[src/rtl/imem_if.sv]
// imem_if: fetch (req/valid) and program-load ports of imem_sync
// slave  = memory side: drives ready, fetch_valid/data/err, prog_err
// master = fetch stage / loader side: drives fetch_req/addr, prog_we/addr/data
interface imem_if #(
    parameter int ADDR_W = 8,
    parameter int DATA_W = 16
);
    logic              ready;
    logic              fetch_req;
    logic [ADDR_W-1:0] fetch_addr;
    logic              fetch_valid;
    logic [DATA_W-1:0] fetch_data;
    logic              fetch_err;
    logic              prog_we;
    logic [ADDR_W-1:0] prog_addr;
    logic [DATA_W-1:0] prog_data;
    logic              prog_err;
    modport slave (
        output ready, fetch_valid, fetch_data, fetch_err, prog_err,
        input  fetch_req, fetch_addr, prog_we, prog_addr, prog_data
    );
    modport master (
        input  ready, fetch_valid, fetch_data, fetch_err, prog_err,
        output fetch_req, fetch_addr, prog_we, prog_addr, prog_data
    );
endinterface

[src/rtl/imem_sync.sv]
// imem_sync: clocked instruction memory with registered fetch, program-load port and post-reset auto-clear
// clk, rst_n (async active-low); bus (imem_if.slave): ready, fetch req/addr -> valid/data/err, prog we/addr/data -> err
module imem_sync #(
    parameter int                ADDR_W = 8,
    parameter int                DATA_W = 16,
    parameter int                DEPTH  = 256,
    parameter logic [DATA_W-1:0] FILL   = DATA_W'(16'h1111)
) (
    input logic   clk,
    input logic   rst_n,
    imem_if.slave bus
);
    typedef enum logic {S_CLEAR, S_READY} state_t;
    localparam logic [ADDR_W:0] LIMIT = (ADDR_W+1)'(DEPTH);
    state_t            r_state, w_next;
    logic [ADDR_W-1:0] r_clr_cnt, w_clr_next;
    logic [DATA_W-1:0] r_mem [DEPTH];
    logic [DATA_W-1:0] r_fetch_data;
    logic              r_fetch_valid, r_fetch_err, r_prog_err;
    logic              w_ready, w_fetch_oob, w_prog_oob, w_we;
    logic [ADDR_W-1:0] w_waddr;
    logic [DATA_W-1:0] w_wdata;
    // extra top bit so DEPTH == 2**ADDR_W compares correctly
    assign w_fetch_oob = {1'b0, bus.fetch_addr} >= LIMIT;
    assign w_prog_oob  = {1'b0, bus.prog_addr} >= LIMIT;
    assign w_ready     = r_state == S_READY;
    // one write port shared by the clear engine and the program loader
    always_comb begin
        w_next     = r_state;
        w_clr_next = r_clr_cnt;
        w_we       = w_ready ? bus.prog_we && !w_prog_oob : 1'b1;
        w_waddr    = w_ready ? bus.prog_addr : r_clr_cnt;
        w_wdata    = w_ready ? bus.prog_data : FILL;
        if (r_state == S_CLEAR) begin
            w_clr_next = r_clr_cnt + 1'b1;
            w_next     = r_clr_cnt == ADDR_W'(DEPTH - 1) ? S_READY : S_CLEAR;
        end
    end
    always_ff @(posedge clk or negedge rst_n) begin
        if (!rst_n) begin
            r_state       <= S_CLEAR;
            r_clr_cnt     <= '0;
            r_fetch_valid <= 1'b0;
            r_fetch_data  <= '0;
            r_fetch_err   <= 1'b0;
            r_prog_err    <= 1'b0;
        end else begin
            r_state       <= w_next;
            r_clr_cnt     <= w_clr_next;
            r_fetch_valid <= w_ready && bus.fetch_req;
            r_prog_err    <= w_ready && bus.prog_we && w_prog_oob;
            if (w_ready && bus.fetch_req) begin
                r_fetch_data <= w_fetch_oob ? FILL : r_mem[bus.fetch_addr];
                r_fetch_err  <= w_fetch_oob;
            end
        end
    end
    // array kept reset-free; the fetch above reads the pre-write word on a same-cycle collision
    always_ff @(posedge clk) begin
        if (w_we) r_mem[w_waddr] <= w_wdata;
    end
    assign bus.ready       = w_ready;
    assign bus.fetch_valid = r_fetch_valid;
    assign bus.fetch_data  = r_fetch_data;
    assign bus.fetch_err   = r_fetch_err;
    assign bus.prog_err    = r_prog_err;
endmodule

[src/flat_wrapper.sv]
// flat-port wrapper written by rule: the top's interface ports become plain ports
module imem_sync_flat 
#(
    parameter int                ADDR_W = 8,
    parameter int                DATA_W = 16,
    parameter int                DEPTH  = 256,
    parameter logic [DATA_W-1:0] FILL   = DATA_W'(16'h1111)
)
  (clk, rst_n, bus_ready, bus_fetch_valid, bus_fetch_data, bus_fetch_err, bus_prog_err, bus_fetch_req, bus_fetch_addr, bus_prog_we, bus_prog_addr, bus_prog_data);
  imem_if #(.ADDR_W(ADDR_W), .DATA_W(DATA_W)) bus_i ();
  input logic clk;
  input logic rst_n;
  output wire logic [$bits(bus_i.ready)-1:0] bus_ready;
  output wire logic [$bits(bus_i.fetch_valid)-1:0] bus_fetch_valid;
  output wire logic [$bits(bus_i.fetch_data)-1:0] bus_fetch_data;
  output wire logic [$bits(bus_i.fetch_err)-1:0] bus_fetch_err;
  output wire logic [$bits(bus_i.prog_err)-1:0] bus_prog_err;
  input wire logic [$bits(bus_i.fetch_req)-1:0] bus_fetch_req;
  input wire logic [$bits(bus_i.fetch_addr)-1:0] bus_fetch_addr;
  input wire logic [$bits(bus_i.prog_we)-1:0] bus_prog_we;
  input wire logic [$bits(bus_i.prog_addr)-1:0] bus_prog_addr;
  input wire logic [$bits(bus_i.prog_data)-1:0] bus_prog_data;
  assign bus_ready = bus_i.ready;
  assign bus_fetch_valid = bus_i.fetch_valid;
  assign bus_fetch_data = bus_i.fetch_data;
  assign bus_fetch_err = bus_i.fetch_err;
  assign bus_prog_err = bus_i.prog_err;
  assign bus_i.fetch_req = bus_fetch_req;
  assign bus_i.fetch_addr = bus_fetch_addr;
  assign bus_i.prog_we = bus_prog_we;
  assign bus_i.prog_addr = bus_prog_addr;
  assign bus_i.prog_data = bus_prog_data;
  imem_sync #(.ADDR_W(ADDR_W), .DATA_W(DATA_W), .DEPTH(DEPTH), .FILL(FILL)) u_core (.clk(clk), .rst_n(rst_n), .bus(bus_i));
endmodule
[config.mk]
export PLATFORM = asap7
export DESIGN_NAME = imem_sync_flat
export DESIGN_NICKNAME = d
export VERILOG_FILES = /design/src/rtl/imem_if.sv /design/src/rtl/imem_sync.sv /design/src/flat_wrapper.sv
export SDC_FILE = /design/constraint.sdc
export NUM_CORES = 2
export LEC_CHECK = 0
export BUFFER_PORTS_ARGS = -buffer_cell BUFx2_ASAP7_75t_R
export CAP_MARGIN = 20
export CORE_UTILIZATION = 55
export CORNER = WC
export CTS_BUF_LIST = BUFx2_ASAP7_75t_R BUFx4_ASAP7_75t_R BUFx8_ASAP7_75t_R
export CTS_CLUSTER_SIZE = 24
export DETAILED_ROUTE_END_ITERATION = 8
export PLACE_DENSITY_LB_ADDON = 0.15
export SLEW_MARGIN = 20
export SYNTH_ARGS = -nofsm -noshare
export SYNTH_HDL_FRONTEND = slang
export SYNTH_SLANG_ARGS = --single-unit
[constraint.sdc]
# times in ps, capacitances in fF
create_clock -name clk -period 783 [get_ports clk]
set_clock_uncertainty 10 [all_clocks]
set_input_delay 234.9 -clock clk [delete_from_list [all_inputs] [get_ports clk]]
set_output_delay 234.9 -clock clk [all_outputs]
set_load 5 [all_outputs]
==> out/metrics.cfg <==
[status]
status=complete, no violations

[timing]
fin_setup_tns_ps=0
slew_headroom=0.200
rsz0062_at_grt=false
period_needed_ps=769
final-hold-violation-count=0
finalCritPeriodShare=0.982
setup_viol=0
fmax_ghz=1.30
drv_slew=0
setup_ws_ps=13.7
tightest_slew_ps=256

[global_routing]
grt_start_max_net_pins=54
grt_pass1_wl_um=108000
grt_use_total=0.164
grt_pass1_vias=168000
overflow=0

[route]
wl_m4_um=10200
routed_wl_um=76800
via_per_inst=8.70
highest_layer=M6
drt_pre_antenna_iters=6
route.vias.total=200000
drc=0
routedWlPerCell_um=3.35
wl_m2_um=27700
m3WireLength_um=37000
ant_nets=0
drtIter0Drc=5091

[layout]
diodes=0
fin_util=0.587
area_growth_pct=6.13
layout-drive-gt1-share=0.323
final_cells=23000
final_nets=21800

[synthesis]
synth.distinct_cells=43
yosysTopAreaCell=DFFHQNx1
ys_async_sr_fraction=0.00631
syn_inst=21700
yosysWarningCount=1
synth.top_cells.by_area=DFFHQNx1 43%, AO21x1 12%, NOR2x1 8.4%
synth_common_cells=4096 x DFFHQNx1, 3809 x AO21x1, 2692 x NOR2x1
synth_flop_cell=DFFHQNx1
syn_area_um2=2800
ys_seq_area_frac=0.431
synth_seq_cells=4122
synth.most_common_cell=DFFHQNx1
netlist.area_leader.share=0.427
synth.avg_cell_area_um2=0.129

[clock_tree]
clk_latency_ps=211
cts_buffers=528
cts_tree=built
clock_path_buffers=4
cts_sinks=4122
clk_pin_slew_ps=22
htreeDepth=6
root_buffer=BUFx8

[setup_path]
r2r-start=u_core.bus.ready
critical_path_required_ps=948
path_cells=INVx2, BUFx2, NAND2x1, INVx1, NAND2x2, OA31x2, OA31x2
r2r_end=u_core.bus.fetch_data[11]
reg2reg_slack_ps=14
critPathMaxStageDelay_ps=109
cp-start-kind=flop
startpoint=u_core.bus.ready
cp_slowest_cell=NAND2x1
critical_path.max_fanout=17
crit_type=reg -> reg
crit_path_end_kind=flop
path_common_cell=OA31x2
crit_arrival_ps=935
reg2reg_depth=7

[die]
rows=263
fp.dieH_um=73.3
io_pins=56
die-area_um2=5370
start_util=0.553
die_x_um=73.3
core_um2=5060

[place]
place_congestion=0.620
numPortBuffers=53
dp.cells=22100
hpwl_um=53400
dpl_worst_slack_ps=-128

[pwr]
p_leak_nw=40300
powerDensity_nw_per_um2=3290
ir_drop_v=0.00167

[flow_run]
cap_violations=0

[worst_hold_path]
hold_path_class=in -> async

==> worst max-delay path: cells and delay by family, from the launching register on <==
kind / cells / cell delay, ps
buf+inv: 3 / 235
simple gates: 2 / 209
flops: 1 / 93
compound gates: 2 / 143
==> area by class of cell <==
type	instances	area [um^2]
clock buffer	835	128
inverter	962	42.5
tap	791	23.1
fill	26500	2090
sequential	4122	1200
clock inverter	74	6.93
timing repair buffer	1678	172
tie	28	1.22
multi-input combinational	14500	1390
==> metrics by stage <==
step	hold WS [ps]	cell area [um^2]	power, mW
after floorplan	64.3	2800	5.52
after global placement	66.4	2830	5.70
after detailed placement	67.2	2830	5.70
after CTS	21.7	2970	9.76
after global routing	29.5	2970	9.95
final	56.6	2970	9.78
==> flip-flops by register name (all words and copies together), names as in the netlist <==
signal	count
u_core.r_mem	4096
u_core.r_clr_cnt	8
u_core.bus.fetch_valid	1
u_core.bus.fetch_data	16
u_core.bus.ready	1
==> where the power goes <==
part / switching [mW] / internal (mW) / leakage (nW)
sequential: 0.000841 / 4.89 / 12700
combinational: 0.345 / 0.268 / 25200
clock: 1.81 / 2.41 / 2430
total: 2.16 / 7.58 / 40300
==> how the worst max path moves through the flow <==
stage	end	slack (ps)
after global placement	u_core.bus.fetch_data[3]	-129
after CTS	u_core.bus.fetch_data[11]	15
after detailed placement	u_core.bus.fetch_data[3]	-128
after global routing	u_core.bus.fetch_data[11]	38
final	u_core.bus.fetch_data[11]	14
after floorplan	u_core.bus.fetch_data[6]	24
==> cells by family after synthesis <==
logic type | Yosys count | synth area share
other | 2 | 0.0000313
and+or+nand+nor | 7243 | 0.228
buffers and inverters | 3117 | 0.0725
AOI/OAI and AO/OA | 7223 | 0.269
xor gates and xnor gates | 7 | 0.000402
DFF | 4122 | 0.431
==> placed cells by master (no fill, tap or decap), types with 821 or more instances in the layout <==
cell,netlist,routed
OA21x2,1106,1106
NAND2x1,2054,2053
NOR2x1,2692,2692
AND2x2,1154,1154
INVx1,959,954
BUFx2,1943,887
DFFHQNx1,4096,4096
AO21x1,3809,3809
OR2x2,821,821
OA211x2,1232,1232
==> per-layer routing <==
| layer | vias up | track usage |
|---|---|---|
| M7 | - | 0 |
| M5 | 18 | 0.0272 |
| M2 | 112000 | 0.393 |
| M4 | 1314 | 0.0438 |
| M3 | 13400 | 0.337 |
| M6 | 0 | 0 |
| M1 | 73000 | - |
==> repair_timing <==
item                       CTS  global route
setup buffers                0             0
resized for setup            0             1
setup endpoints to repair    0             3
hold buffers                 2             0
hold endpoints to repair     5             0
Power figures use the tool's default switching activity.
